**src/rtl/pdm_pkg.sv**
```systemverilog
// Shared definitions for the PDM demodulator: FSM states and timing constants.
package pdm_pkg;

    localparam int DEFAULT_WIN_LOG2 = 5;
    localparam int FLUSH_CYCLES     = 2;

    typedef enum logic [1:0] {
        IDLE,
        FLUSH,
        ACCUM
    } state_t;

endpackage

```
**src/rtl/pdm_sync2.sv**
```systemverilog
// Two-flop synchronizer bringing the asynchronous PDM bit into the clk domain.
module pdm_sync2 (
    input  logic clk,
    input  logic reset,
    input  logic d,
    output logic q
);

    logic meta;

    always_ff @(posedge clk or posedge reset) begin
        if (reset) begin
            meta <= 1'b0;
            q    <= 1'b0;
        end else begin
            meta <= d;
            q    <= meta;
        end
    end

endmodule

```
**src/rtl/pdm_demodulator.sv**
```systemverilog
// Counts ones of a synchronized PDM stream over back-to-back windows of
// 2^WIN_LOG2 samples and publishes the clamped count once per window.
module pdm_demodulator
    import pdm_pkg::*;
#(
    parameter int WIN_LOG2 = DEFAULT_WIN_LOG2
) (
    input  logic                clk,
    input  logic                reset,
    input  logic                enable,
    input  logic                pdm_in,
    output logic [WIN_LOG2-1:0] level,
    output logic                level_valid,
    output logic                saturated,
    output logic                busy
);

    localparam logic [WIN_LOG2-1:0] LAST_SAMPLE = '1;
    localparam logic [WIN_LOG2-1:0] MAX_LEVEL   = '1;
    localparam logic [WIN_LOG2-1:0] ONE_SAMPLE  = {{(WIN_LOG2-1){1'b0}}, 1'b1};
    localparam logic [WIN_LOG2:0]   FULL_SUM    = {1'b1, {WIN_LOG2{1'b0}}};
    localparam logic [1:0]          FLUSH_LAST  = 2'(FLUSH_CYCLES - 1);

    state_t              state;
    logic [1:0]          flush_cnt;
    logic [WIN_LOG2:0]   ones_cnt;
    logic [WIN_LOG2-1:0] sample_cnt;
    logic [WIN_LOG2:0]   sum;
    logic                sync_bit;

    pdm_sync2 u_sync (
        .clk   (clk),
        .reset (reset),
        .d     (pdm_in),
        .q     (sync_bit)
    );

    // Running total including the sample taken on the current edge.
    assign sum  = ones_cnt + {{WIN_LOG2{1'b0}}, sync_bit};
    assign busy = (state != IDLE);

    always_ff @(posedge clk or posedge reset) begin
        if (reset) begin
            state       <= IDLE;
            flush_cnt   <= '0;
            ones_cnt    <= '0;
            sample_cnt  <= '0;
            level       <= '0;
            level_valid <= 1'b0;
            saturated   <= 1'b0;
        end else begin
            level_valid <= 1'b0;
            case (state)
                IDLE: begin
                    if (enable) begin
                        state     <= FLUSH;
                        flush_cnt <= '0;
                    end
                end
                FLUSH: begin
                    if (!enable) begin
                        state <= IDLE;
                    end else if (flush_cnt == FLUSH_LAST) begin
                        state      <= ACCUM;
                        ones_cnt   <= '0;
                        sample_cnt <= '0;
                    end else begin
                        flush_cnt <= flush_cnt + 2'd1;
                    end
                end
                ACCUM: begin
                    // Dropping enable wins even on the last-sample edge.
                    if (!enable) begin
                        state      <= IDLE;
                        ones_cnt   <= '0;
                        sample_cnt <= '0;
                    end else if (sample_cnt == LAST_SAMPLE) begin
                        level       <= (sum >= {1'b0, MAX_LEVEL}) ? MAX_LEVEL : sum[WIN_LOG2-1:0];
                        saturated   <= (sum == FULL_SUM);
                        level_valid <= 1'b1;
                        ones_cnt    <= '0;
                        sample_cnt  <= '0;
                    end else begin
                        ones_cnt   <= sum;
                        sample_cnt <= sample_cnt + ONE_SAMPLE;
                    end
                end
                default: state <= IDLE;
            endcase
        end
    end

endmodule

```
**config.mk**
```make
export PLATFORM = asap7
export DESIGN_NAME = pdm_demodulator
export DESIGN_NICKNAME = d
export VERILOG_FILES = /design/src/rtl/pdm_pkg.sv /design/src/rtl/pdm_sync2.sv /design/src/rtl/pdm_demodulator.sv
export SDC_FILE = /design/constraint.sdc
export NUM_CORES = 1
export LEC_CHECK = 0
export BUFFER_PORTS_ARGS = -buffer_cell BUFx2_ASAP7_75t_R
export CAP_MARGIN = 0
export CORE_MARGIN = 1
export CORE_UTILIZATION = 46
export CORNER = WC
export CTS_CLUSTER_DIAMETER = 8
export DETAILED_ROUTE_END_ITERATION = 10
export PLACE_DENSITY = 0.68
export SYNTH_ARGS = -nofsm -noshare
export SYNTH_HDL_FRONTEND = slang
export SYNTH_SLANG_ARGS = --single-unit
```
**constraint.sdc**
```tcl
# times in ps, capacitances in fF
create_clock -name clk -period 381 [get_ports clk]
set_input_delay 76.2 -clock clk [delete_from_list [all_inputs] [get_ports clk]]
set_output_delay 76.2 -clock clk [all_outputs]
set_load 1 [all_outputs]
```
==> flow_summary.yaml, run 1 <==
clock_network:
  numCtsBuffers: 3
  cts.clk_slew.worst_paths_ps: 60
  htreeDepth: 1
  cts-root-buf: "BUFx2"
  cts_tree: "built"
  cts.sinks: 24
  clock_path_buffers: 2
  clk_latency_ps: 71
cells_and_area:
  fillers: 205
  multi_input_area_um2: 7.786
  seq_area_um2: 9.098
  syn2layout_area_growth_pct: 25.84
  fin_nets: 192
  finalNonFillerCells: 233
  finalCoreUtilization_pct: 60.09
  drive_above_1_share_pct: 32.62
  final_cell_area_um2: 23.58
  n_antenna_cell: 0
synthesis:
  syn_inst: 130
  synth-seq-cells: 24
  synth.yosys.seq_area_share_pct: 48.56
  synth_area_um2: 18.74
  ys_types: 30
  synth_top_cell_by_area: "DFFASRHQNx1"
  async_reset_ff_share_pct: 100.0
  synth.avg_cell_area_um2: 0.1441
  synth_top_area_share_pct: 48.56
  yosysMostFrequentCell: "INVx1"
  yosys-top-cells-area: "DFFASRHQNx1 49%, INVx1 6.3%, OAI21x1 3.7%"
  synth_flop_cell: "DFFASRHQNx1"
  synth_common_cells: "27 x INVx1, 24 x DFFASRHQNx1"
  synth_warnings: 1
min_path:
  holdCritPathClass: "input port to flip-flop"
global_routing:
  track_usage_pct: 5.953
  m3_usage_pct: 13.70
  grt-ovfl-total: 0
  first_global_vias: 1243
  busiest_layer: "M3"
  m2_usage_pct: 11.53
  grt_pass1_wl_um: 518
  grt_max_degree: 15
  grt_util_m4_pct: 1.621
detailed_routing:
  wl_m3_um: 174
  wirelength_um: 311
  wl_per_cell_um: 1.335
  drc: 0
  ant_nets: 0
  wl_m2_um: 102
  viasPerCell: 5.541
  vias: 1291
  dr.first_iter.drc_count: 18
  wl_m4_um: 27
  firstDrtPassIters: 2
floorplan:
  die_height_um: 8.381
  core_um2: 39.23
  die_w_um: 8.381
  initial_core_util_pct: 47.75
  die-area_um2: 70.24
  io_pins: 12
  placementRows: 23
sta:
  final.setup.worst_slack_ps: 10.96
  hold_violations: 0
  drv_slew: 0
  fmax_mhz: 2702
  final.min_clock_period_ps: 370.0
  tns_ps: 0
  finalCritPeriodShare_pct: 97.12
  clock_skew_ps: 7.808
  relSlewSlack_pct: 56.89
  setup_viol_count_final: 0
  rsz0062_at_grt: "false"
  timing.hold.ws_ps: 19.36
  tightestPinTransition_ps: 138.0
place:
  pre_cts_ws_ps: 3.147
  placed_area_um2: 22.76
  place_congestion: 0.4807
  dpl.cell_count: 224
  portBuffers: 11
  dp_hpwl_um: 253.9
worst_setup_path:
  path_cells: "OR5x1 -> OR4x2 -> INVx1 -> AO21x2"
  cpPeakStageDelay_ps: 104
  crit_path_max_fanout: 6
  required_ps: 428
  critPathLaunchType: "flip-flop"
  cp_slowest_cell: "DFFASRHQNx1"
  r2r_slack_ps: 11
  worstSetupEndpointType: "flip-flop"
  crit_type: "flip-flop to flip-flop"
  critical_path_arrival_ps: 417
status:
  status: "finished, final reports clean"
power:
  cellLeakagePower_nw: 242.5
  ir_drop_v: 0.002103
  power_density_nw_per_um2: 5534
  power_mw: 0.1305
job:
  maxCapViolations: 0
## metal layers
| metal | vias to the layer above | part of all wire, % |
|---|---|---|
| M1 | 521 | - |
| M2 | 697 | 33 |
| M3 | 63 | 56 |
| M4 | 10 | 8.7 |
| M5 | 0 | 2.3 |
| M6 | 0 | 0 |
| M7 | - | 0 |
## logic make-up after synthesis
family / Yosys count / synth area share, %
other cells: 1 / 0.2335
flops: 24 / 48.56
compound gates: 34 / 21.25
xor+xnor: 3 / 2.568
buf+inv: 33 / 9.650
simple gates: 35 / 17.74
## timing repair
| item | in CTS | in global routing |
|---|---|---|
| setup buffers | 1 | 3 |
| hold buffers | 1 | 0 |
| endpoints found under the setup margin | 2 | 7 |
| hold endpoints to repair | 1 | 0 |
| resized for setup | 1 | 1 |
| pin swaps | 1 | 1 |
## where the power goes
part	leakage [nW]	internal (mW)	total (mW)	switching, mW
registers	52.0	0.0508	0.0550	0.00414
clock network	6.13	0.0133	0.0297	0.0164
logic	184	0.0215	0.0458	0.0241
total	243	0.0855	0.130	0.0447
## layout by cell type, fill, tap and decap left out, types with 4 or more instances in the layout
cell type    instances
BUFx2               37
NAND2x1              6
OAI21x1              6
INVx1               26
NOR2x1               6
OR3x1                4
TIEHIx1             24
DFFASRHQNx1         24
AND2x2               4
AND3x1               6
AOI22x1              4
AOI21x1              4
AO32x1               4
AO21x1               5
OA21x2               4
## sequential cells by signal, summed over array words and instances (netlist names)
name and cells:
flush_cnt 2, level 5, level_valid 1, ones_cnt 6, sample_cnt 5, saturated 1
state 2, u_sync.meta 1, u_sync.q 1
## final cells by class
type / count / share of cell area [%]
multi-input combinational: 72 / 33.02
tie: 24 / 4.453
clock buffer: 4 / 1.670
tap: 46 / 5.690
inverter: 27 / 5.071
timing repair buffer: 36 / 11.50
sequential: 24 / 38.59
## path summary, 6_finish.rpt
| kind | from | endpoint | cells past startpoint |
|---|---|---|---|
| max in group asynchronous | reset | ones_cnt[0] | 3 |
| max | sample_cnt[0] | level[4] | 4 |
| min reg2reg | u_sync.meta | u_sync.q | 1 |
| min | pdm_in | u_sync.meta | 2 |
| max reg2reg | sample_cnt[0] | level[4] | 4 |
| min in group asynchronous | reset | u_sync.meta | 2 |
## worst max-delay path, delay by kind of cell (launching register included)
family / cells / cell delay [ps]
AO/OA/AOI/OAI: 1 / 35
AND/OR/NAND/NOR: 2 / 173
flip-flops: 1 / 104
buffers and inverters: 1 / 34
Note: power is estimated with default switching activity, not from simulation.
==> inputs of run 2 (changes only) <==
--- a/config.mk
+++ b/config.mk
@@ -5,14 +5,14 @@
 export SDC_FILE = /design/constraint.sdc
 export NUM_CORES = 1
 export LEC_CHECK = 0
-export BUFFER_PORTS_ARGS = -buffer_cell BUFx2_ASAP7_75t_R
 export CAP_MARGIN = 0
 export CORE_MARGIN = 1
 export CORE_UTILIZATION = 46
 export CORNER = WC
 export CTS_CLUSTER_DIAMETER = 8
 export DETAILED_ROUTE_END_ITERATION = 10
-export PLACE_DENSITY = 0.68
+export DONT_BUFFER_PORTS = 1
+export PLACE_DENSITY = 0.66
 export SYNTH_ARGS = -nofsm -noshare
 export SYNTH_HDL_FRONTEND = slang
 export SYNTH_SLANG_ARGS = --single-unit
==> run 2 against run 1 <==
Maximum frequency down 0.75%. Setup slack got worse by 2.8 ps. Die area did not move. Critical endpoint is now level[0]. Clock skew increased by 2.1 ps.
==> flow_summary.yaml, run 2 (synthesis results as in run 1) <==
cells_and_area:
  largest_reg_flops: 6
  finalCoreUtilization_pct: 57.04
  fillers: 225
  finalNonFillerCells: 218
  fin_nets: 177
  layout_common_cells: "26 x INVx1, 24 x DFFASRHQNx1, 24 x TIEHIx1"
  syn2layout_area_growth_pct: 19.46
  drive_above_1_share_pct: 26.74
  top_register: "ones_cnt"
  mostFrequentLayoutCell: "INVx1"
  reg.largest.list: "ones_cnt x6, level x5, sample_cnt x5"
  n_antenna_cell: 0
place:
  dpl.cell_count: 209
  portBuffers: 0
  place_congestion: 0.4856
  dp_hpwl_um: 232.3
sta:
  tightestPinTransition_ps: 158.6
  clock_skew_ps: 9.948
  drv_slew: 0
  hold_violations: 0
  final.min_clock_period_ps: 372.8
  finalCritPeriodShare_pct: 97.86
  fmax_mhz: 2682
  relSlewSlack_pct: 50.44
  tns_ps: 0
  setup_viol_count_final: 0
floorplan:
  die_w_um: 8.381
  die-area_um2: 70.24
  io_pins: 12
  placementRows: 23
  core_um2: 39.23
  initial_core_util_pct: 47.75
  die_height_um: 8.381
worst_setup_path:
  cp_slowest_cell: "DFFASRHQNx1"
  critical_path_arrival_ps: 419
  worstSetupEndpointType: "flip-flop"
  critPathLaunchType: "flip-flop"
  reg2reg_depth: 4
  worst_path_dominant_cell_family: "simple AND/OR/NAND/NOR gates"
  crit_path_max_fanout: 8
  required_ps: 427
  crit_type: "flip-flop to flip-flop"
  reg2reg_from: "sample_cnt[2]"
  worstPathBufferInverterCount: 1
  path_cells: "OR5x1 -> OR4x2 -> BUFx6f -> AOI22x1"
  r2r_slack_ps: 8
  cpPeakStageDelay_ps: 104
  r2r_end: "level[0]"
status:
  status: "finished, final reports clean"
global_routing:
  track_usage_pct: 5.688
  grt_pass1_wl_um: 501
  grt_max_degree: 25
  first_global_vias: 1131
  grt-ovfl-total: 0
power:
  power_density_nw_per_um2: 5477
  power_mw: 0.1226
  ir_drop_v: 0.001825
  cellLeakagePower_nw: 218.5
min_path:
  holdCritPathClass: "input port to flip-flop"
  holdPathStages: 2
  hp-start: "enable"
  hold_end: "state[0]"
clock_network:
  cts.clk_slew.worst_paths_ps: 60
  clk_latency_ps: 75
  numCtsBuffers: 3
  cts.sinks: 24
  clock_path_buffers: 2
  htreeDepth: 1
  cts-root-buf: "BUFx2"
  cts_tree: "built"
  cts_resized: 0
detailed_routing:
  ant_nets: 0
  dr.first_iter.drc_count: 15
  viasPerCell: 5.803
  wl_m3_um: 146
  firstDrtPassIters: 3
  wl_per_cell_um: 1.381
  wl_m2_um: 122
  vias: 1265
  wl_m4_um: 26
  drc: 0
  wirelength_um: 301
job:
  maxCapViolations: 0
## run 2: per-stage QoR
step	cell area [µm²]	worst slack [ps]	hold slack, ps
after floorplan	19.76	-7.538	57.34
after global placement	21.72	19.88	57.39
after detailed placement	21.72	13.23	57.40
after CTS	22.23	6.432	5.313
after global routing	22.38	-0.3359	2.866
final	22.38	8.152	6.384
## run 2: repair_timing
action                                  CTS  global route
hold endpoints to repair                  2             0
hold buffers                              3             0
endpoints found under the setup margin    0             6
setup buffers                             0             2
## run 2: per-layer routing
layer / GRT usage [%] / up-vias / share of wire, %
M2: 13.15 / 710 / 41
M3: 10.95 / 56 / 49
M5: 1.953 / 0 / 2.3
M4: 1.981 / 8 / 8.6
M7: 0 / - / 0
M1: - / 491 / -
M6: 0 / 0 / 0
## run 2: power by group
part           internal, mW  total, mW  switching, mW
sequential           0.0508     0.0558        0.00490
clock               0.00733     0.0252         0.0178
combinational        0.0193     0.0417         0.0222
total                0.0774      0.123         0.0450
## run 2: worst max-delay path by stage
| stage | depth (start not counted) | start | slack, ps | to |
|---|---|---|---|---|
| floorplan | 5 | sample_cnt[0] | -8 | level[4] |
| CTS | 5 | state[1] | 6 | sample_cnt[4] |
| global placement | 4 | sample_cnt[2] | 20 | level[1] |
| global route | 4 | sample_cnt[2] | -0.3 | level[0] |
| finish | 4 | sample_cnt[2] | 8 | level[0] |
| detailed placement | 4 | sample_cnt[2] | 13 | level[0] |
## run 2: cell type report
type	instances	area, µm²	share of cell area, %
Clock buffer	3	0.2187	0.9772
Clock inverter	1	0.07290	0.3257
Multi-Input combinational cell	72	7.786	34.79
Tie cell	24	1.050	4.691
Inverter	27	1.196	5.342
Timing Repair Buffer	21	1.618	7.231
Tap cell	46	1.341	5.993
Sequential cell	24	9.098	40.65
==> inputs of run 3 (changes only) <==
--- a/config.mk
+++ b/config.mk
@@ -12,7 +12,7 @@
 export CTS_CLUSTER_DIAMETER = 8
 export DETAILED_ROUTE_END_ITERATION = 10
 export DONT_BUFFER_PORTS = 1
-export PLACE_DENSITY = 0.66
+export PLACE_DENSITY = 0.73
 export SYNTH_ARGS = -nofsm -noshare
 export SYNTH_HDL_FRONTEND = slang
 export SYNTH_SLANG_ARGS = --single-unit
==> run 3 against run 2 <==
Via count grew 1.4%. Setup slack got worse by 0.062 ps. Die area stayed put. Power rose by 4.8%. Final cell count up 0.46%. Count of clock-buffer cells in the layout is 1 higher. Final area rose by 0.78%. Sequential cell count stayed put.
==> flow_summary.yaml, run 3 (synthesis results as in run 1) <==
status:
  status: "finished, final reports clean"
worst_setup_path:
  crit_type: "flip-flop to flip-flop"
  worst_path_dominant_cell_family: "simple AND/OR/NAND/NOR gates"
  critPathLaunchType: "flip-flop"
  worstSetupEndpointType: "flip-flop"
  critical_path_arrival_ps: 419
  crit_path_max_fanout: 8
  path_cells: "OR5x1 -> OR4x2 -> BUFx3 -> AOI22x1"
  cp_slowest_cell: "DFFASRHQNx1"
  required_ps: 427
  cpPeakStageDelay_ps: 104
  worstPathBufferInverterCount: 1
floorplan:
  die_height_um: 8.381
  io_pins: 12
  core_um2: 39.23
  placementRows: 23
  die-area_um2: 70.24
  initial_core_util_pct: 47.75
  die_w_um: 8.381
sta:
  rsz0062_at_grt: "false"
  final.setup.worst_slack_ps: 8.090
  fmax_mhz: 2682
  tightestPinTransition_ps: 136.8
  clock_skew_ps: 8.216
  finalCritPeriodShare_pct: 97.88
  hold_violations: 0
  setup_viol_count_final: 0
  drv_slew: 0
  final.min_clock_period_ps: 372.9
  relSlewSlack_pct: 57.26
  timing.hold.ws_ps: 8.962
  tns_ps: 0
detailed_routing:
  wl_m2_um: 109
  wirelength_um: 307
  wl_m4_um: 25
  vias: 1283
  dr.first_iter.drc_count: 23
  drc: 0
  wl_per_cell_um: 1.402
  wl_m3_um: 166
  ant_nets: 0
  viasPerCell: 5.858
  firstDrtPassIters: 2
place:
  dpl.cell_count: 210
  pre_cts_ws_ps: 11.90
  placed_area_um2: 21.80
  place_congestion: 0.5005
  portBuffers: 0
  dp_hpwl_um: 249.8
cells_and_area:
  final_cell_area_um2: 22.56
  multi_input_area_um2: 7.786
  fillers: 216
  drive_above_1_share_pct: 27.17
  reg.largest.list: "ones_cnt x6, level x5, sample_cnt x5"
  fin_nets: 178
  layout_common_cells: "26 x INVx1, 24 x DFFASRHQNx1, 24 x TIEHIx1"
  finalCoreUtilization_pct: 57.49
  seq_area_um2: 9.098
  finalNonFillerCells: 219
  mostFrequentLayoutCell: "INVx1"
  n_antenna_cell: 0
  top_register: "ones_cnt"
  syn2layout_area_growth_pct: 20.39
  largest_reg_flops: 6
clock_network:
  cts.clk_slew.worst_paths_ps: 62
  cts_resized: 0
  clk_latency_ps: 71
  cts-root-buf: "BUFx2"
  cts_tree: "built"
  cts.sinks: 24
  clock_path_buffers: 2
  htreeDepth: 1
  numCtsBuffers: 3
power:
  power_mw: 0.1285
  ir_drop_v: 0.001712
  power_density_nw_per_um2: 5698
  cellLeakagePower_nw: 221.4
min_path:
  holdCritPathClass: "input port to flip-flop"
global_routing:
  grt_max_degree: 15
  first_global_vias: 1226
  grt_pass1_wl_um: 519
  track_usage_pct: 5.878
  grt-ovfl-total: 0
job:
  maxCapViolations: 0
## run 3: path summary, 6_finish.rpt
| check | startpoint | end | slack, ps | cells past startpoint |
|---|---|---|---|---|
| max | sample_cnt[2] | level[2] | 8 | 4 |
| min | enable | state[0] | 9 | 2 |
| max reg2reg | sample_cnt[2] | level[2] | 8 | 4 |
| min reg2reg | u_sync.meta | u_sync.q | 68 | 1 |
| max in group asynchronous | reset | ones_cnt[1] | 224 | 3 |
| min in group asynchronous | reset | u_sync.q | 24 | 2 |
## run 3: cell type report
type                       count  share of cell area, %
timing repair buffer          22                  7.498
inverter                      27                  5.301
tap                           46                  5.947
sequential                    24                  40.34
tie                           24                  4.654
multi-input combinational     72                  34.52
clock buffer                   4                  1.745
## run 3: repair_timing
action | in CTS | in global routing
setup endpoints to repair | 0 | 3
hold buffers | 4 | 0
endpoints found under the hold margin | 12 | 0
setup buffers | 0 | 1
## run 3: routing by layer
layer  vias up  share of wire (%)  track usage (%)
M7           -                  0                0
M6           0                  0                0
M5           0                2.0            1.890
M4           6                8.1            1.561
M3          67                 54            12.95
M2         717                 36            12.19
M1         493                  -                -
## run 3: power by group
part | switching [mW] | internal (mW) | leakage, nW
clock network | 0.0165 | 0.0133 | 6.13
logic | 0.0232 | 0.0200 | 163
registers | 0.00454 | 0.0508 | 52.0
total | 0.0442 | 0.0841 | 221
